[config.mk]
export PLATFORM = ihp-sg13g2
export DESIGN_NAME = sram_arbiter_flat
export DESIGN_NICKNAME = d
export VERILOG_FILES = /design/src/rtl/sram_arbiter_if.sv /design/src/rtl/sram_arbiter.sv /design/src/flat_wrapper.sv
export SDC_FILE = /design/constraint.sdc
export NUM_CORES = 1
export LEC_CHECK = 0
export BUFFER_PORTS_ARGS = -buffer_cell sg13g2_buf_2
export CORE_UTILIZATION = 50
export CTS_BUF_LIST = sg13g2_buf_8
export CTS_CLUSTER_SIZE = 6
export DETAILED_ROUTE_END_ITERATION = 8
export PLACE_DENSITY = 0.91
export SLEW_MARGIN = 0
export SYNTH_ARGS = -nofsm -noshare
export SYNTH_HDL_FRONTEND = slang
export SYNTH_SLANG_ARGS = --single-unit
[constraint.sdc]
create_clock -name clk -period 4.87 [get_ports clk]
set_input_delay 1.2175 -clock clk [delete_from_list [all_inputs] [get_ports clk]]
set_output_delay 1.2175 -clock clk [all_outputs]
set_load 0.05 [all_outputs]
[src/rtl/sram_arbiter_if.sv]
// sram_arbiter_if: requester handshakes and SRAM bus of the
// pixel SRAM arbiter; slave = arbiter side, master = environment.
interface sram_arbiter_if #(
    parameter int ADDR_BITS = 8,
    parameter int DATA_BITS = 8
);
    logic                 eng_req;
    logic                 eng_we;
    logic [ADDR_BITS-1:0] eng_addr;
    logic [DATA_BITS-1:0] eng_wdata;
    logic                 eng_lock;
    logic                 eng_gnt;
    logic                 eng_rvalid;
    logic [DATA_BITS-1:0] eng_rdata;

    logic                 jtg_req;
    logic                 jtg_we;
    logic [ADDR_BITS-1:0] jtg_addr;
    logic [DATA_BITS-1:0] jtg_wdata;
    logic                 jtg_gnt;
    logic                 jtg_rvalid;
    logic [DATA_BITS-1:0] jtg_rdata;

    logic                 mem_we;
    logic [ADDR_BITS-1:0] mem_addr;
    logic [DATA_BITS-1:0] mem_wdata;
    logic [DATA_BITS-1:0] mem_rdata;
    logic [1:0]           owner;

    modport slave (
        input  eng_req, eng_we, eng_addr, eng_wdata, eng_lock,
        output eng_gnt, eng_rvalid, eng_rdata,
        input  jtg_req, jtg_we, jtg_addr, jtg_wdata,
        output jtg_gnt, jtg_rvalid, jtg_rdata,
        output mem_we, mem_addr, mem_wdata, owner,
        input  mem_rdata
    );

    modport master (
        output eng_req, eng_we, eng_addr, eng_wdata, eng_lock,
        input  eng_gnt, eng_rvalid, eng_rdata,
        output jtg_req, jtg_we, jtg_addr, jtg_wdata,
        input  jtg_gnt, jtg_rvalid, jtg_rdata,
        input  mem_we, mem_addr, mem_wdata, owner,
        output mem_rdata
    );
endinterface

[src/rtl/sram_arbiter.sv]
// sram_arbiter: engine/JTAG arbiter for the shared pixel SRAM.
// Define ARB_STATS_EN to add per-requester grant counters.
module sram_arbiter #(
    parameter int ADDR_BITS = 8,
    parameter int DATA_BITS = 8,
    parameter int MAX_WAIT  = 15
) (
    input  logic        clk,
    input  logic        aclr_n,
`ifdef ARB_STATS_EN
    input  logic        stats_clr,
    output logic [15:0] eng_cnt,
    output logic [15:0] jtg_cnt,
`endif
    sram_arbiter_if.slave bus
);
    typedef enum logic {
        SRC_ENG = 1'b0,
        SRC_JTG = 1'b1
    } src_e;

    localparam logic [7:0] WAIT_MAX = 8'(MAX_WAIT);

    src_e                 rr_last_q, rr_last_d;
    src_e                 rd_tag_q, rd_tag_d;
    logic                 rd_pend_q, rd_pend_d;
    logic [7:0]           wait_cnt_q, wait_cnt_d;
    logic [ADDR_BITS-1:0] addr_q, addr_d;
    logic [DATA_BITS-1:0] wdata_q, wdata_d;
    logic [DATA_BITS-1:0] eng_rdata_q, jtg_rdata_q;
    logic                 gnt_e, gnt_j, we_c;
    logic                 eng_rv, jtg_rv;

    // Grant decision: lock priority with starvation escape, else RR.
    always_comb begin
        gnt_e = 1'b0;
        gnt_j = 1'b0;
        if (aclr_n) begin
            if (bus.eng_lock) begin
                if (bus.eng_req &&
                    !(bus.jtg_req && wait_cnt_q == WAIT_MAX))
                    gnt_e = 1'b1;
                else if (bus.jtg_req)
                    gnt_j = 1'b1;
            end else if (bus.eng_req && bus.jtg_req) begin
                if (rr_last_q == SRC_JTG)
                    gnt_e = 1'b1;
                else
                    gnt_j = 1'b1;
            end else begin
                gnt_e = bus.eng_req;
                gnt_j = bus.jtg_req;
            end
        end
    end

    // SRAM bus mux and next state of the arbitration registers.
    always_comb begin
        addr_d     = addr_q;
        wdata_d    = wdata_q;
        we_c       = 1'b0;
        rr_last_d  = rr_last_q;
        wait_cnt_d = wait_cnt_q;
        if (gnt_e) begin
            addr_d    = bus.eng_addr;
            wdata_d   = bus.eng_wdata;
            we_c      = bus.eng_we;
            rr_last_d = SRC_ENG;
        end else if (gnt_j) begin
            addr_d    = bus.jtg_addr;
            wdata_d   = bus.jtg_wdata;
            we_c      = bus.jtg_we;
            rr_last_d = SRC_JTG;
        end
        if (gnt_j || !bus.jtg_req)
            wait_cnt_d = 8'd0;
        else if (wait_cnt_q != WAIT_MAX)
            wait_cnt_d = wait_cnt_q + 8'd1;
        rd_pend_d = (gnt_e || gnt_j) && !we_c;
        rd_tag_d  = gnt_j ? SRC_JTG : SRC_ENG;
    end

    // Arbitration state and last-granted bus values.
    always_ff @(posedge clk or negedge aclr_n) begin
        if (!aclr_n) begin
            rr_last_q  <= SRC_JTG;
            wait_cnt_q <= 8'd0;
            rd_pend_q  <= 1'b0;
            rd_tag_q   <= SRC_ENG;
            addr_q     <= '0;
            wdata_q    <= '0;
        end else begin
            rr_last_q  <= rr_last_d;
            wait_cnt_q <= wait_cnt_d;
            rd_pend_q  <= rd_pend_d;
            rd_tag_q   <= rd_tag_d;
            addr_q     <= addr_d;
            wdata_q    <= wdata_d;
        end
    end

    assign eng_rv = rd_pend_q && (rd_tag_q == SRC_ENG);
    assign jtg_rv = rd_pend_q && (rd_tag_q == SRC_JTG);

    // Read data is returned straight from the SRAM in the rvalid
    // cycle and held per requester until its next return.
    always_ff @(posedge clk or negedge aclr_n) begin
        if (!aclr_n) begin
            eng_rdata_q <= '0;
            jtg_rdata_q <= '0;
        end else begin
            if (eng_rv) eng_rdata_q <= bus.mem_rdata;
            if (jtg_rv) jtg_rdata_q <= bus.mem_rdata;
        end
    end

    assign bus.eng_gnt    = gnt_e;
    assign bus.jtg_gnt    = gnt_j;
    assign bus.owner      = {gnt_j, gnt_e};
    assign bus.mem_we     = we_c;
    assign bus.mem_addr   = addr_d;
    assign bus.mem_wdata  = wdata_d;
    assign bus.eng_rvalid = eng_rv;
    assign bus.jtg_rvalid = jtg_rv;
    assign bus.eng_rdata  = eng_rv ? bus.mem_rdata : eng_rdata_q;
    assign bus.jtg_rdata  = jtg_rv ? bus.mem_rdata : jtg_rdata_q;

`ifdef ARB_STATS_EN
    logic [15:0] eng_cnt_q, jtg_cnt_q;

    // Grant counters; clear wins over increment.
    always_ff @(posedge clk or negedge aclr_n) begin
        if (!aclr_n) begin
            eng_cnt_q <= 16'd0;
            jtg_cnt_q <= 16'd0;
        end else if (stats_clr) begin
            eng_cnt_q <= 16'd0;
            jtg_cnt_q <= 16'd0;
        end else begin
            if (gnt_e) eng_cnt_q <= eng_cnt_q + 16'd1;
            if (gnt_j) jtg_cnt_q <= jtg_cnt_q + 16'd1;
        end
    end

    assign eng_cnt = eng_cnt_q;
    assign jtg_cnt = jtg_cnt_q;
`endif
endmodule

[src/flat_wrapper.sv]
// flat-port wrapper written by rule: the top's interface ports become plain ports
module sram_arbiter_flat 
#(
    parameter int ADDR_BITS = 8,
    parameter int DATA_BITS = 8,
    parameter int MAX_WAIT  = 15
)
  (clk, aclr_n, bus_eng_req, bus_eng_we, bus_eng_addr, bus_eng_wdata, bus_eng_lock, bus_eng_gnt, bus_eng_rvalid, bus_eng_rdata, bus_jtg_req, bus_jtg_we, bus_jtg_addr, bus_jtg_wdata, bus_jtg_gnt, bus_jtg_rvalid, bus_jtg_rdata, bus_mem_we, bus_mem_addr, bus_mem_wdata, bus_owner, bus_mem_rdata);
  sram_arbiter_if #(.ADDR_BITS(ADDR_BITS), .DATA_BITS(DATA_BITS)) bus_i ();
  input  logic clk;
  input  logic aclr_n;
  input wire logic [$bits(bus_i.eng_req)-1:0] bus_eng_req;
  input wire logic [$bits(bus_i.eng_we)-1:0] bus_eng_we;
  input wire logic [$bits(bus_i.eng_addr)-1:0] bus_eng_addr;
  input wire logic [$bits(bus_i.eng_wdata)-1:0] bus_eng_wdata;
  input wire logic [$bits(bus_i.eng_lock)-1:0] bus_eng_lock;
  output wire logic [$bits(bus_i.eng_gnt)-1:0] bus_eng_gnt;
  output wire logic [$bits(bus_i.eng_rvalid)-1:0] bus_eng_rvalid;
  output wire logic [$bits(bus_i.eng_rdata)-1:0] bus_eng_rdata;
  input wire logic [$bits(bus_i.jtg_req)-1:0] bus_jtg_req;
  input wire logic [$bits(bus_i.jtg_we)-1:0] bus_jtg_we;
  input wire logic [$bits(bus_i.jtg_addr)-1:0] bus_jtg_addr;
  input wire logic [$bits(bus_i.jtg_wdata)-1:0] bus_jtg_wdata;
  output wire logic [$bits(bus_i.jtg_gnt)-1:0] bus_jtg_gnt;
  output wire logic [$bits(bus_i.jtg_rvalid)-1:0] bus_jtg_rvalid;
  output wire logic [$bits(bus_i.jtg_rdata)-1:0] bus_jtg_rdata;
  output wire logic [$bits(bus_i.mem_we)-1:0] bus_mem_we;
  output wire logic [$bits(bus_i.mem_addr)-1:0] bus_mem_addr;
  output wire logic [$bits(bus_i.mem_wdata)-1:0] bus_mem_wdata;
  output wire logic [$bits(bus_i.owner)-1:0] bus_owner;
  input wire logic [$bits(bus_i.mem_rdata)-1:0] bus_mem_rdata;
  assign bus_i.eng_req = bus_eng_req;
  assign bus_i.eng_we = bus_eng_we;
  assign bus_i.eng_addr = bus_eng_addr;
  assign bus_i.eng_wdata = bus_eng_wdata;
  assign bus_i.eng_lock = bus_eng_lock;
  assign bus_eng_gnt = bus_i.eng_gnt;
  assign bus_eng_rvalid = bus_i.eng_rvalid;
  assign bus_eng_rdata = bus_i.eng_rdata;
  assign bus_i.jtg_req = bus_jtg_req;
  assign bus_i.jtg_we = bus_jtg_we;
  assign bus_i.jtg_addr = bus_jtg_addr;
  assign bus_i.jtg_wdata = bus_jtg_wdata;
  assign bus_jtg_gnt = bus_i.jtg_gnt;
  assign bus_jtg_rvalid = bus_i.jtg_rvalid;
  assign bus_jtg_rdata = bus_i.jtg_rdata;
  assign bus_mem_we = bus_i.mem_we;
  assign bus_mem_addr = bus_i.mem_addr;
  assign bus_mem_wdata = bus_i.mem_wdata;
  assign bus_owner = bus_i.owner;
  assign bus_i.mem_rdata = bus_mem_rdata;
  sram_arbiter #(.ADDR_BITS(ADDR_BITS), .DATA_BITS(DATA_BITS), .MAX_WAIT(MAX_WAIT)) u_core (.clk(clk), .aclr_n(aclr_n), .bus(bus_i));
endmodule
[ihp-sg13g2_excerpts/config.mk]
# Some lines of ihp-sg13g2/config.mk
# The design's config.mk overrides what is set with ?=.
export DONT_USE_CELLS += \
sg13g2_lgcp_1 \
sg13g2_sighold \
sg13g2_slgcp_1 \
sg13g2_dfrbp_2
export IO_PLACER_V ?= Metal2
export IO_PLACER_H ?= Metal3
export MIN_ROUTING_LAYER    ?= Metal2
export MAX_ROUTING_LAYER    ?= Metal5
[ihp-sg13g2_excerpts/tech.lef]
# Some lines of ihp-sg13g2/lef/sg13g2_tech.lef
LAYER Metal1
  TYPE ROUTING ;
  DIRECTION HORIZONTAL ;
  PITCH 0.42 ;
  WIDTH 0.16 ;
END Metal1
LAYER Metal2
  TYPE ROUTING ;
  DIRECTION VERTICAL ;
  PITCH 0.48 ;
  WIDTH 0.20 ;
END Metal2
LAYER Metal3
  TYPE ROUTING ;
  DIRECTION HORIZONTAL ;
  PITCH 0.42 ;
  WIDTH 0.20 ;
END Metal3
LAYER Metal4
  TYPE ROUTING ;
  DIRECTION VERTICAL ;
  PITCH 0.48 ;
  WIDTH 0.20 ;
END Metal4
LAYER Metal5
  TYPE ROUTING ;
  DIRECTION HORIZONTAL ;
  PITCH 0.42 ;
  WIDTH 0.20 ;
END Metal5
# Some lines of ihp-sg13g2/lef/sg13g2_stdcell.lef
SITE CoreSite
  CLASS CORE ;
  SIZE 0.48 BY 3.78 ;
END CoreSite
[ihp-sg13g2_excerpts/setRC.tcl]
# Some lines of ihp-sg13g2/setRC.tcl
# Resistance in kohm and capacitance in pF, per um of wire. Final timing uses extracted values instead.
set_layer_rc -layer Metal2 -resistance 2.53519E-03 -capacitance 1.69121E-04
set_layer_rc -layer Metal3 -resistance 1.54329E-03 -capacitance 1.82832E-04
set_layer_rc -layer Metal4 -resistance 6.31424E-04 -capacitance 1.66454E-04
set_layer_rc -layer Metal5 -resistance 6.84051E-04 -capacitance 8.57431E-05
set_wire_rc -signal -resistance 2.07259E-03 -capacitance 1.73072E-04
set_wire_rc -clock -resistance 2.48603E-03 -capacitance 1.44812E-04
[ihp-sg13g2_excerpts/cells.lib]
/* Parts of the Liberty data used for synthesis and timing (excerpt, values as in the source).
   Cells: for some kinds of gate, the type with the most total area after synthesis of the first
   run. Some cells of the worst setup path after layout of the first run are included. Some of that
   path's arcs have their delay table, with only the index points near the path's slews and loads.
   Where several tables fit an arc's edges, the slowest sets its delay; tables that set no delay on
   this path are left out. The other tables are samples, cut to their first index points. Everything
   else is left out. */
/* ihp-sg13g2/lib/sg13g2_stdcell_typ_1p20V_25C.lib */
library (sg13g2_stdcell_typ_1p20V_25C) {
  delay_model : table_lookup;
  capacitive_load_unit (1,pf);
  leakage_power_unit : "1pW";
  time_unit : "1ns";
  voltage_unit : "1V";
  nom_temperature : 25;
  nom_voltage : 1.2;
  operating_conditions (sg13g2_stdcell_typ_1p20V_25C) {
    process : 1;
    temperature : 25;
    voltage : 1.2;
  }
  power_lut_template (POWER_7x7ds1) {
    variable_1 : input_transition_time;
    variable_2 : total_output_net_capacitance;
  }
  lu_table_template (TIMING_DELAY_7x7ds1) {
    variable_1 : input_net_transition;
    variable_2 : total_output_net_capacitance;
  }
  power_lut_template (passive_POWER_7x1ds1) {
    variable_1 : input_transition_time;
  }
  cell (sg13g2_a21o_2) {
    area : 14.5152;
    pin (X) {
      direction : "output";
      function : "((A1*A2)+B1)";
      timing () {
        related_pin : "A1";
        timing_sense : positive_unate;
        timing_type : combinational;
        when : "!B1";
        cell_fall (TIMING_DELAY_7x7ds1) {
          index_1 ("0.174, 0.3294");
          index_2 ("0.001, 0.0468");
          values ( \
            "0.169711, 0.247857", \
            "0.205754, 0.287643" \
          );
        }
      }
    }
    pin (A1) {
      direction : "input";
      capacitance : 0.00289873;
    }
    pin (A2) {
      direction : "input";
      capacitance : 0.00289238;
    }
    pin (B1) {
      direction : "input";
      capacitance : 0.00274853;
    }
  }
  cell (sg13g2_buf_1) {
    area : 7.2576;
    pin (X) {
      direction : "output";
      function : "A";
      timing () {
        related_pin : "A";
        timing_sense : positive_unate;
        timing_type : combinational;
        cell_fall (TIMING_DELAY_7x7ds1) {
          index_1 ("0.0186, 0.0966");
          index_2 ("0.039, 0.0648, 0.108");
          values ( \
            "0.142774, 0.200168, 0.296146", \
            "0.177085, 0.234525, 0.330515" \
          );
        }
      }
    }
    pin (A) {
      direction : "input";
      capacitance : 0.00226339;
    }
  }
  cell (sg13g2_buf_2) {
    area : 9.072;
    pin (X) {
      direction : "output";
      function : "A";
      timing () {
        related_pin : "A";
        timing_sense : positive_unate;
        timing_type : combinational;
        cell_fall (TIMING_DELAY_7x7ds1) {
          index_1 ("0.0186, 0.0966, 0.174");
          index_2 ("0.001, 0.0468, 0.078, 0.1296");
          values ( \
            "0.0610477, 0.122568, 0.157706, 0.215185", \
            "0.0973287, 0.160149, 0.195372, 0.252816", \
            "0.121182, 0.185907, 0.221283, 0.278717" \
          );
        }
      }
    }
    pin (A) {
      direction : "input";
      capacitance : 0.00261926;
    }
  }
  cell (sg13g2_buf_8) {
    area : 23.5872;
    cell_leakage_power : 692.69;
    pin (X) {
      direction : "output";
      function : "A";
    }
    pin (A) {
      direction : "input";
      capacitance : 0.00856578;
    }
  }
  cell (sg13g2_dfrbpq_1) {
    area : 48.9888;
    cell_leakage_power : 510.516;
    pin (Q) {
      direction : "output";
      function : "IQ";
    }
    pin (CLK) {
      direction : "input";
      capacitance : 0.00276968;
      internal_power () {
        rise_power (passive_POWER_7x1ds1) {
          index_1 ("0.0186, 0.0966, 0.174");
          values ( \
            "0.0110468, 0.0106605, 0.0106869" \
          );
        }
      }
    }
    pin (D) {
      direction : "input";
      capacitance : 0.00141962;
    }
    pin (RESET_B) {
      direction : "input";
      capacitance : 0.00508666;
    }
    ff (IQ,IQN) {
      clear : "RESET_B'";
      clocked_on : "CLK";
      next_state : "D";
    }
  }
  cell (sg13g2_mux2_1) {
    area : 18.144;
    cell_leakage_power : 246.339;
    pin (X) {
      direction : "output";
      function : "(!S*A0)+(S*A1)";
      timing () {
        related_pin : "A1";
        timing_sense : positive_unate;
        timing_type : combinational;
        cell_fall (TIMING_DELAY_7x7ds1) {
          index_1 ("0.0186, 0.0966");
          index_2 ("0.001, 0.0234");
          values ( \
            "0.0969935, 0.171768", \
            "0.128675, 0.204437" \
          );
        }
      }
      internal_power () {
        related_pin : "S";
        rise_power (POWER_7x7ds1) {
          index_1 ("0.0186, 0.0966, 0.174");
          index_2 ("0.001, 0.0234");
          values ( \
            "0.00907677, 0.00945737", \
            "0.00898543, 0.00934673", \
            "0.00895423, 0.00924473" \
          );
        }
      }
    }
    pin (A0) {
      direction : "input";
      capacitance : 0.00278055;
    }
    pin (A1) {
      direction : "input";
      capacitance : 0.00288461;
    }
    pin (S) {
      direction : "input";
      capacitance : 0.00505031;
    }
  }
  cell (sg13g2_nand4_1) {
    area : 10.8864;
    pin (Y) {
      direction : "output";
      function : "!(A*B*C*D)";
      timing () {
        related_pin : "B";
        timing_sense : negative_unate;
        timing_type : combinational;
        cell_fall (TIMING_DELAY_7x7ds1) {
          index_1 ("0.0966, 0.174, 0.3294");
          index_2 ("0.001, 0.0234, 0.039");
          values ( \
            "0.0971045, 0.281225, 0.404159", \
            "0.115536, 0.311595, 0.435433", \
            "0.142168, 0.366828, 0.495835" \
          );
        }
      }
    }
    pin (A) {
      direction : "input";
      capacitance : 0.00287103;
    }
    pin (B) {
      direction : "input";
      capacitance : 0.00301034;
    }
    pin (C) {
      direction : "input";
      capacitance : 0.00302907;
    }
    pin (D) {
      direction : "input";
      capacitance : 0.00299934;
    }
  }
  cell (sg13g2_nor2b_1) {
    area : 9.072;
    pin (Y) {
      direction : "output";
      function : "!(A+!B_N)";
      timing () {
        related_pin : "B_N";
        timing_sense : positive_unate;
        timing_type : combinational;
        cell_rise (TIMING_DELAY_7x7ds1) {
          index_1 ("0.0186, 0.0966");
          index_2 ("0.001, 0.0234, 0.039");
          values ( \
            "0.0718906, 0.203199, 0.292994", \
            "0.105429, 0.236985, 0.327056" \
          );
        }
      }
    }
    pin (A) {
      direction : "input";
      capacitance : 0.00292348;
    }
    pin (B_N) {
      direction : "input";
      capacitance : 0.00226593;
    }
  }
}
### After elaboration in Yosys (flattened, before gate mapping)

Index checks and enable logic that the tools add are counted.

| cells by class | value |
|---|---|
| equal/unequal tests | 2 |
| bitwise logic cells | 1 |
| multiply operators | 0 |
| muxes and demuxes | 24 |
| reductions and logical operators | 13 |
| $lt $le $gt $ge | 0 |
| div/mod/pow operators | 0 |
| add/subtract/negate cells | 1 |
| shift-type cells | 0 |

Operators with widths:

| operator | count |
|---|---|
| 8-bit two-way mux | 8 |
| 1-bit two-way mux | 16 |
| 8-bit by 1-bit adder with 8-bit output, second input constant | 1 |
| 8-bit by 4-bit equality test with 1-bit output, second input constant | 1 |
| 8-bit by 4-bit inequality test with 1-bit output, second input constant | 1 |
| 1-bit logical AND | 6 |
| 2-bit nonzero test | 2 |
| 1-bit zero test | 3 |
| 1-bit logical OR | 2 |
| 1-bit NOT | 1 |

| word-level totals | value |
|---|---|
| memories kept | 0 |
| register bits after elaboration | 43 |
| logic and storage cells | 49 |
| bits in writable memories | 0 |
| bits of input ports | 47 |
| memory bits (read-only) | 0 |
| latch bits | 0 |

### Logic depth before layout (Yosys ltp)

Gate-level depths: netlist of the first run.

| logic depth | value |
|---|---|
| word-level depth | 11 |
| depth in mapped cells | 8 |
| mapped depth without buffers | 5 |

### Worst setup path after synthesis of the first run

OpenSTA, ideal clock, no wires.

| timing | value |
|---|---|
| path kind | input to output |
| start point | input port bus_jtg_req |
| end point | output port bus_owner[1] |
| stages | 6 |
| data arrival time | 2209 ps |
| path slack | 1443 ps |
| data required time | 3653 ps |
| path buffers | 2 |
| path through | nor2b_1 > nand4_1 > a21o_2 > buf_8 > inv_1 > buf_1 |

| on the way | value |
|---|---|
| word-level cells in the longest chain between the ends | 6 |
| elaborated cells between the ends (all ways) | 9 |
| classes of those cells | 5 x mux; 4 x reduce/logical |

Ends and longest elaborated chain:

| element | line | RTL |
|---|---|---|
| from (decl) | flat_wrapper.sv:20 | `input wire logic [$bits(bus_i.jtg_req)-1:0] bus_jtg_req;` |
| 1-bit logical AND | sram_arbiter.sv:41 | `!(bus.jtg_req && wait_cnt_q == WAIT_MAX))` |
| 1-bit zero test | sram_arbiter.sv:41 |  |
| 1-bit logical AND | sram_arbiter.sv:40 | `if (bus.eng_req &&` |
| 1-bit two-way mux | sram_arbiter.sv:40 |  |
| 1-bit two-way mux * | sram_arbiter.sv:39 | `if (bus.eng_lock) begin` |
| 1-bit two-way mux * | sram_arbiter.sv:38 | `if (aclr_n) begin` |
| to (decl) | flat_wrapper.sv:30 | `output wire logic [$bits(bus_i.owner)-1:0] bus_owner;` |

Every way passes the cells marked *; elsewhere a longest branch is shown, timed or not.

### Worst setup path after layout of the first run

| timing | value |
|---|---|
| start point | input port bus_jtg_req |
| end point | output port bus_mem_addr[2] |

| on the way | value |
|---|---|
| word-level cells in the longest chain between the ends | 8 |
| elaborated cells between the ends (all ways) | 15 |
| classes of those cells | 11 x mux; 4 x reduce/logical |

Ends and longest elaborated chain:

| element | line | RTL |
|---|---|---|
| 1-bit logical AND | sram_arbiter.sv:41 |  |
| 1-bit zero test | sram_arbiter.sv:41 |  |
| 1-bit logical AND | sram_arbiter.sv:40 |  |
| 1-bit two-way mux | sram_arbiter.sv:40 |  |
| 1-bit two-way mux | sram_arbiter.sv:39 |  |
| 1-bit two-way mux | sram_arbiter.sv:38 |  |
| 8-bit two-way mux | sram_arbiter.sv:69 | `end else if (gnt_j) begin` |
| 8-bit two-way mux * | sram_arbiter.sv:64 | `if (gnt_e) begin` |
| to (decl) | flat_wrapper.sv:28 | `output wire logic [$bits(bus_i.mem_addr)-1:0] bus_mem_addr;` |

Marks and branches as above.

### Cells and area after synthesis of the first run, for the excerpt's cell types

Cells by type:

| cell type | count | area (µm²) |
|---|---|---|
| dfrbpq_1 | 43 | 2106.5 |
| mux2_1 | 48 | 870.9 |
| buf_8 | 3 | 70.8 |
| nand4_1 | 3 | 32.7 |
| buf_1 | 4 | 29.0 |
| nor2b_1 | 3 | 27.2 |
| a21o_2 | 1 | 14.5 |
| types not in the excerpt (17) | 50 | 473.6 |
| all cells | 155 | 3625.2 |

### Cell delays on the worst setup path of the routed design of the first run

With extracted wires. A load is pins plus wire; the timer also models wire resistance, so a delay can differ from the table's value at that load.

| start of the path | value |
|---|---|
| path kind | input to output |
| arrival at the input port | 1.2175 ns |

Arcs:

| cell type | pins | edges | input wire delay (ns) | input slew (ns) | fanout | load (pF) | arc delay (ns) | output arrival (ns) |
|---|---|---|---|---|---|---|---|---|
| buf_2 | A -> X | rise -> rise | 0.0000 | 0.0001 | 4 | 0.0209 | 0.0774 | 1.2949 |
| nor2b_1 | B_N -> Y | rise -> rise | 0.0002 | 0.0518 | 3 | 0.0130 | 0.1566 | 1.4518 |
| nand4_1 | B -> Y | rise -> fall | 0.0001 | 0.1263 | 3 | 0.0132 | 0.2065 | 1.6584 |
| a21o_2 | A1 -> X | fall -> fall | 0.0002 | 0.1796 | 6 | 0.0286 | 0.2180 | 1.8765 |
| buf_1 | A -> X | fall -> fall | 0.0004 | 0.0694 | 8 | 0.0527 | 0.1951 | 2.0720 |
| mux2_1 | S -> X | fall -> fall | 0.0010 | 0.1674 | 1 | 0.0065 | 0.1754 | 2.2484 |
| mux2_1 | A1 -> X | fall -> fall | 0.0001 | 0.0437 | 2 | 0.0112 | 0.1414 | 2.3898 |
| buf_2 | A -> X | fall -> fall | 0.0002 | 0.0577 | 1 | 0.0520 | 0.1468 | 2.5368 |

| end of the path | value |
|---|---|
| data arrival time | 2.5374 ns |
| data required time | 3.6525 ns |
| path slack | 1.1151 ns |

==> results of run 1 <==
## cell families after synthesis
| logic type | after synthesis | synth area share |
|---|---|---|
| compound gates | 14 | 0.03754 |
| xor+xnor | 4 | 0.01602 |
| buf+inv | 17 | 0.04755 |
| flops | 43 | 0.5811 |
| mux | 48 | 0.2402 |
| simple gates | 29 | 0.07758 |
## cells in the final DEF, fill, tap and decap left out
master and n:
a21o_2 1, nand2_1 5, dfrbpq_1 43, nand2b_1 1, a21o_1 1, mux2_1 48, nor3_2 1, buf_8 9
buf_2 85, and2_1 2, buf_1 12, xnor2_1 1, nand4_1 3, nand3_1 4, and4_1 1, nor2_1 4
a21oi_1 6, xor2_1 3, or3_1 1, nor2b_1 3, nand3b_1 3, inv_1 13, o21ai_1 6, nand2_2 1
## flip-flops by register name, indices dropped and copies added, names as in the netlist
register	flops
u_core.eng_rdata_q	8
u_core.rd_pend_q	1
u_core.addr_q	8
u_core.jtg_rdata_q	8
u_core.wait_cnt_q	8
u_core.wdata_q	8
u_core.rr_last_q	1
u_core.rd_tag_q	1
## final timing paths
kind	cells past startpoint	endpoint	slack, ps
max reg2reg	6	u_core.addr_q[2]$_DFF_PN0_	3300
min in group asynchronous	2	u_core.addr_q[1]$_DFF_PN0_	1460
max in group asynchronous	4	u_core.jtg_rdata_q[5]$_DFF_PN0_	2890
max	8	bus_mem_addr[2]	1120
min reg2reg	1	u_core.eng_rdata_q[2]$_DFF_PN0_	320
min	1	u_core.eng_rdata_q[2]$_DFF_PN0_	320
## critical path: stages
cell and delay (ps):
buf_2 80, nor2b_1 160, nand4_1 210, a21o_2 220, buf_1 200, mux2_1 180
mux2_1 140, buf_2 150
## through the flow
stage | cells | hold slack, ps | total power, W | utilization | worst slack, ps
2_1_floorplan | 155 | 282.9 | 0.0007539 | - | 1443
3_3_place_gp | 243 | 298.4 | 0.0008300 | 0.6198 | 1203
3_5_place_dp | 243 | 314.2 | 0.0008355 | 0.6198 | 1133
4_1_cts | 257 | 322.8 | 0.001065 | 0.6539 | 1127
5_1_grt | 257 | 332.1 | 0.001093 | 0.6539 | 1008
6_report | 257 | 319.3 | 0.001057 | 0.6539 | 1115
## layout make-up
type	count	area, um^2
Fill cell	337	2431
Sequential cell	43	2107
Multi-Input combinational cell	95	1346
Timing Repair Buffer	97	858.2
Clock buffer	9	212.3
Inverter	8	43.55
Clock inverter	5	27.22
## report_power, final
group	switching, W	internal (W)
clock network	0.0000878	0.000139
registers	0.0000124	0.000557
logic	0.000167	0.0000939
total	0.000267	0.000789
## per-layer routing
metal,part of all wire,global-route usage,up-vias
Metal5,0,0,-
Metal4,0.012,0,0
Metal1,-,-,774
Metal3,0.41,0.1015,16
Metal2,0.58,0.1884,678
==> key figures, run 1 <==
Critical path
  • Reg2reg start: u_core.wait_cnt_q[2]$_DFFE_PN0P_
  • Setup crit start: bus_jtg_req
  • Worst Path Arrival: 2540 ps
  • Startpoint Class: input pin
  • Worst Path Required: 3650 ps
  • Crit Path Category: input pin to output pin
  • Critical Path Sink Type: output pin
  • Max Fanout on Critical Path: 8

Cells and area
  • Layout cell share with drive strength beyond 1: 0.3774
  • Finished Cell Area: 4594 um^2
  • NumNets Final: 301
  • Inserted Diodes: 0
  • Syn-to-layout area delta: 26.73%

Placement
  • Routability-driven placement congestion ratio: 0.5210
  • Placement Cell Area: 4355 um^2
  • Port bufs: 85
  • HPWL after detailed placement: 5869 um

Yosys
  • Area contributors post-synth: dfrbpq_1, mux2_1, buf_8
  • Post-synthesis register bit count: 43
  • Syn nets: 202
  • Synth cell types: 24
  • Yosys warns: 1
  • Synth Cell Area: 3625 um^2
  • Top-count cell post-synth: mux2_1
  • Main synth FF type: dfrbpq_1
  • Commonest cells post-synth: mux2_1, dfrbpq_1, inv_1
  • Area leader, netlist: dfrbpq_1
  • Synthesized netlist cell count: 155
  • Post-synth top area share: 0.5811
  • Register area share after synthesis: 0.5811
  • Syn avg cell area: 23.39 um^2

Clock tree
  • Clock Latency Late Sink: 170 ps
  • Htree depth: 3
  • CTS Buf Count: 9
  • Number of buffers added for setup after CTS: 0
  • Clock slew seen by the registers of the worst setup and hold paths: 30 ps
  • Clk root buf: buf_8
  • CTS Buffer Depth: 2
  • Hold_buf cts: 0
  • CTS tree: built
  • CTS Sinks: 43
  • Post-CTS sizing: 0

Routing
  • DR WL/cell: 28.23 um
  • Metal4 wire length: 87 um
  • Drt drc: 0
  • Drt first pass iters: 4
  • Antenna-violating nets left: 0
  • Metal3 wire length: 2946 um
  • Final wirelength: 7254 um
  • Drt via density: 5.712
  • Metal2 wire length: 4220 um
  • DR iter-0 viols: 62
  • Via count: 1468

Global routing
  • Total GRT Usage: 0.06984
  • First-pass GRT wire length: 10920 um
  • Initial antenna violation count: 0
  • Number of global-route vias before repair: 1566
  • Largest net degree at the start of global routing: 9
  • Global route total overflow: 0

Timing
  • Final period util: 0.7710
  • Max-fanout violation count: 0
  • Layout Skew: 2.858 ps
  • Tmin final: 3755 ps
  • Count of final setup violators: 0
  • Post-route setup TNS: 0 ps
  • Final hold vios: 0
  • Fmax: 266.3 MHz
  • Slew Limit Fails: 0
  • Max-slew headroom: 0.8781
  • Worst-margin pin slew: 305.7 ps
  • RSZ-0062 raised after global routing: no

Power
  • VDD IR-drop max: 1.114 mV
  • Leakage dissipation: 185.9 nW
  • PwrDens: 230.0 nW/um^2

Floorplan
  • Die width: 120.2 um
  • Core area: 7025 um^2
  • Num rows: 22
  • Tapcells: 0
  • Die Ht: 120.2 um
  • Initial Util: 0.5160
  • Die Area: 14440 um^2
  • # IOs: 86

Hold path
  • Hold_sp: u_core.eng_rdata_q[2]$_DFF_PN0_
  • Hold Crit Class: flop to flop

Job
  • Max_cap viols: 0

Status
  • Status: completed
No activity file was read; power rests on OpenSTA's default activity.
==> inputs of run 2 (changes only) <==
Settings changed: CORE_UTILIZATION 50 to 46, PLACE_DENSITY 0.91 to 0.88.
Clock period 4.87 ns to 3.03 ns, I/O delays scaled along.
==> key figures, run 2 (same netlist as run 1, synthesis figures left out) <==
Status
  • Status: completed

Critical path
  • Crit-path cells: buf_2, nor2b_1, nand4_1, a21o_2, buf_1, buf_1, o21ai_1, buf_2
  • Crit path max-delay family: buffers and inverters
  • Crit path largest cell delay: 210 ps
  • Startpoint Class: input pin
  • Worst Path Arrival: 2020 ps
  • Critical Path Sink Type: output pin
  • Worst Path Required: 2270 ps
  • Crit Path Category: input pin to output pin
  • Crit. path cell count: 8
  • Worst reg2reg path depth: 7
  • Max Fanout on Critical Path: 7
  • Crit path max-delay cell type: a21o_2
  • Worst Path Buf+Inv: 4

Placement
  • HPWL after detailed placement: 5720 um
  • Port bufs: 85
  • Routability-driven placement congestion ratio: 0.5232
  • Place WS: 239.7 ps
  • Placed Cells: 245

Timing
  • Tmin final: 2775 ps
  • Final hold vios: 0
  • Layout Skew: 3.098 ps
  • Max-fanout violation count: 0
  • RSZ-0062 raised after global routing: no
  • Max-slew headroom: 0.8914
  • Fmax: 360.4 MHz
  • Worst Slack Setup Final: 254.9 ps
  • Post-route setup TNS: 0 ps
  • Slew Limit Fails: 0
  • Worst-margin pin slew: 272.2 ps
  • Final period util: 0.9159
  • Count of final setup violators: 0

Floorplan
  • Core area: 7679 um^2
  • Die Area: 15320 um^2
  • Die width: 123.8 um
  • Tapcells: 0
  • # IOs: 86
  • Initial Util: 0.4721
  • Num rows: 23
  • Die Ht: 123.8 um

Clock tree
  • CTS Buffer Depth: 2
  • Number of buffers added for setup after CTS: 0
  • Clock slew seen by the registers of the worst setup and hold paths: 30 ps
  • CTS tree: built
  • Clock Latency Late Sink: 170 ps
  • Post-CTS sizing: 0
  • CTS Sinks: 43
  • Clk root buf: buf_8
  • CTS Buf Count: 9
  • Htree depth: 3
  • Hold_buf cts: 0

Routing
  • DR iter-0 viols: 85
  • Drt first pass iters: 4
  • DR WL/cell: 26.71 um
  • Via count: 1414
  • Drt drc: 0
  • Drt via density: 5.459
  • Final wirelength: 6917 um
  • Antenna-violating nets left: 0

Power
  • VDD IR-drop max: 1.417 mV
  • Total Power: 0.001694 W
  • Leakage dissipation: 227.6 nW
  • PwrDens: 367.6 nW/um^2

Global routing
  • First-pass GRT wire length: 10580 um
  • Global route total overflow: 0
  • Number of global-route vias before repair: 1557
  • Largest net degree at the start of global routing: 9
  • Initial antenna violation count: 0
  • Total GRT Usage: 0.06375

Hold path
  • Hold Crit Class: flop to flop
  • Worst Hold Path Cells: 2

Cells and area
  • Core Util, Final: 0.6002
  • Finished Layout Cells: 259
  • Layout cell share with drive strength beyond 1: 0.3745
  • Syn-to-layout area delta: 27.13%
  • Commonest non-fill, non-tap cell in the layout: buf_2
  • NumNets Final: 303
  • Commonest cells after routing, fill and taps aside: buf_2, mux2_1, dfrbpq_1
  • Layout fillers: 382
  • Inserted Diodes: 0

Job
  • Max_cap viols: 0
-- run 2: worst paths after layout --
path,startpoint,to,slack (ps)
min in group asynchronous,aclr_n,u_core.rd_tag_q$_DFF_PN0_,960
max reg2reg,u_core.wait_cnt_q[2]$_DFFE_PN0P_,u_core.rd_pend_q$_DFF_PN0_,1470
max,bus_jtg_req,bus_mem_we,250
max in group asynchronous,aclr_n,u_core.eng_rdata_q[3]$_DFF_PN0_,1370
min reg2reg,u_core.wait_cnt_q[3]$_DFFE_PN0P_,u_core.wait_cnt_q[3]$_DFFE_PN0P_,320
min,u_core.wait_cnt_q[3]$_DFFE_PN0P_,u_core.wait_cnt_q[3]$_DFFE_PN0P_,320
-- run 2: worst register-to-register path: stages, from the launching register on --
cell	delay, ps
dfrbpq_1	210
and4_1	280
nand4_1	230
a21o_2	210
buf_1	180
buf_1	140
o21ai_1	130
a21oi_1	60
-- run 2: final cells by class --
type	count	area, um^2	share of cell area
clock buffers	9	212.3	0.04606
inverters	8	43.55	0.009449
clock inverters	5	27.22	0.005906
flip-flops and latches	43	2107	0.4571
multi-input cells	95	1346	0.2921
repair buffers	99	872.7	0.1894
-- run 2: through the flow --
| step | area, um^2 | hold slack [ps] |
|---|---|---|
| floorplan | 3625 | 282.9 |
| global placement | 4369 | 297.6 |
| detailed placement | 4369 | 310.5 |
| CTS | 4609 | 318.8 |
| global route | 4609 | 329.6 |
| finish | 4609 | 316.7 |
-- run 2: report_power, final --
group          total (W)  switching [W]  internal [W]
combinational   0.000415       0.000264      0.000151
clock           0.000365       0.000142      0.000223
sequential      0.000914      0.0000190      0.000895
total            0.00169       0.000425       0.00127
-- run 2: routing by layer --
layer   GRT usage  up-vias  wire length [um]
Metal1          -      781                 -
Metal2     0.1725      625              3963
Metal3    0.09309        8              2922
Metal4          0        0                30
Metal5          0        -                 0
==> inputs of run 3 (changes only) <==
Settings changed: BUFFER_PORTS_ARGS -buffer_cell sg13g2_buf_2 to unset, CORE_UTILIZATION 46 to 50, DONT_BUFFER_PORTS set to 1, PLACE_DENSITY 0.88 to 0.8.
==> key figures, run 3 (same netlist as run 1, synthesis figures left out) <==
Job
  • Max_cap viols: 0

Placement
  • Place WS: 307.3 ps
  • Port bufs: 0
  • Routability-driven placement congestion ratio: 0.5066
  • HPWL after detailed placement: 5389 um

Global routing
  • Total GRT Usage: 0.06517
  • GR peak layer: Metal2
  • Number of global-route vias before repair: 1263
  • Largest net degree at the start of global routing: 46
  • First-pass GRT wire length: 9900 um
  • GR Util Metal3: 0.08859
  • Metal4 Resource Use GR: 0
  • Metal2 GRT Util: 0.1838
  • Global route total overflow: 0
  • Initial antenna violation count: 0

Timing
  • Layout Skew: 2.022 ps
  • Final hold vios: 0
  • Worst Slack Setup Final: 308.0 ps
  • Final period util: 0.8984
  • RSZ-0062 raised after global routing: no
  • Worst hold margin: 323.7 ps
  • Max-slew headroom: 0.8421
  • Fmax: 367.4 MHz
  • Max-fanout violation count: 0
  • Post-route setup TNS: 0 ps
  • Worst-margin pin slew: 395.8 ps
  • Count of final setup violators: 0
  • Slew Limit Fails: 0
  • Tmin final: 2722 ps

Hold path
  • Hold endpoint: u_core.wait_cnt_q[0]$_DFFE_PN0P_
  • Hold_sp: u_core.wait_cnt_q[0]$_DFFE_PN0P_
  • Worst Hold Path Cells: 1
  • Hold Crit Class: flop to flop

Routing
  • Via count: 1232
  • Metal4 wire length: 70 um
  • Metal3 wire length: 2508 um
  • DR iter-0 viols: 62
  • Drt drc: 0
  • Antenna-violating nets left: 0
  • Final wirelength: 6699 um
  • Metal2 wire length: 4120 um
  • DR WL/cell: 39.64 um
  • Drt via density: 7.290
  • Drt first pass iters: 4

Power
  • Total Power: 0.001609 W
  • Leakage dissipation: 227.9 nW
  • PwrDens: 423.0 nW/um^2
  • VDD IR-drop max: 1.200 mV

Floorplan
  • Tapcells: 0
  • # IOs: 86
  • Die Area: 14440 um^2
  • Die Ht: 120.2 um
  • Die width: 120.2 um
  • Num rows: 22
  • Core area: 7025 um^2
  • Initial Util: 0.5160

Cells and area
  • Commonest cells after routing, fill and taps aside: mux2_1, dfrbpq_1, inv_1
  • Core Util, Final: 0.5416
  • Layout cell share with drive strength beyond 1: 0.08284
  • NumNets Final: 213
  • Syn-to-layout area delta: 4.955%
  • Commonest non-fill, non-tap cell in the layout: mux2_1
  • Inserted Diodes: 0

Clock tree
  • Hold_buf cts: 0
  • CTS Sinks: 43
  • Htree depth: 3
  • CTS tree: built
  • Clock Latency Late Sink: 170 ps
  • CTS Buffer Depth: 2
  • CTS Buf Count: 9
  • Post-CTS sizing: 0
  • Clk root buf: buf_8
  • Number of buffers added for setup after CTS: 0
  • Clock slew seen by the registers of the worst setup and hold paths: 30 ps

Status
  • Status: completed

Critical path
  • Critical Path Sink Type: output pin
  • Worst reg2reg path depth: 6
  • Reg2reg start: u_core.wait_cnt_q[2]$_DFFE_PN0P_
  • RR Endpoint: u_core.wdata_q[1]$_DFF_PN0_
  • Worst Path Required: 2270 ps
  • Startpoint Class: input pin
  • Max Fanout on Critical Path: 8
  • Crit Path Category: input pin to output pin
  • R2R setup slack: 1270 ps
  • Worst Path Arrival: 1960 ps
run 3: power by group:
group,switching (W),internal [W],total (W)
registers,0.0000195,0.000896,0.000915
logic,0.000242,0.0000838,0.000326
clock network,0.000145,0.000223,0.000368
total,0.000407,0.00120,0.00161
run 3: final cells by class:
class | instances | area [um^2]
clock buffers | 9 | 212.3
clock inverters | 5 | 27.22
repair buffers | 9 | 68.95
inverters | 8 | 43.55
multi-input cells | 95 | 1346
flip-flops and latches | 43 | 2107
fillers | 358 | 3221
run 3: layer usage:
metal | vias up | part of all wire
Metal5 | - | 0
Metal4 | 0 | 0.010
Metal3 | 18 | 0.37
Metal2 | 613 | 0.62
Metal1 | 601 | -
run 3: critical path, cell delays in order:
cell	delay, ps
nor2b_1	140
nand4_1	210
a21o_2	230
buf_1	190
mux2_1	180
mux2_1	260
run 3: through the flow:
step           cells  area (um^2)
5_1_grt          169         3805
3_5_place_dp     155         3565
4_1_cts          169         3805
2_1_floorplan    155         3625
6_report         169         3805
3_3_place_gp     155         3565
run 3: how the worst max path moves through the flow:
stage / from / end / slack (ps) / cells after the start
final: bus_jtg_req / bus_mem_wdata[1] / 310 / 6
after detailed placement: bus_jtg_req / bus_mem_addr[1] / 310 / 6
after CTS: bus_jtg_req / bus_mem_addr[1] / 310 / 6
after global routing: bus_jtg_req / bus_mem_addr[3] / 220 / 6
after floorplan: bus_jtg_req / bus_owner[1] / 520 / 6
after global placement: bus_jtg_req / bus_mem_wdata[2] / 410 / 6
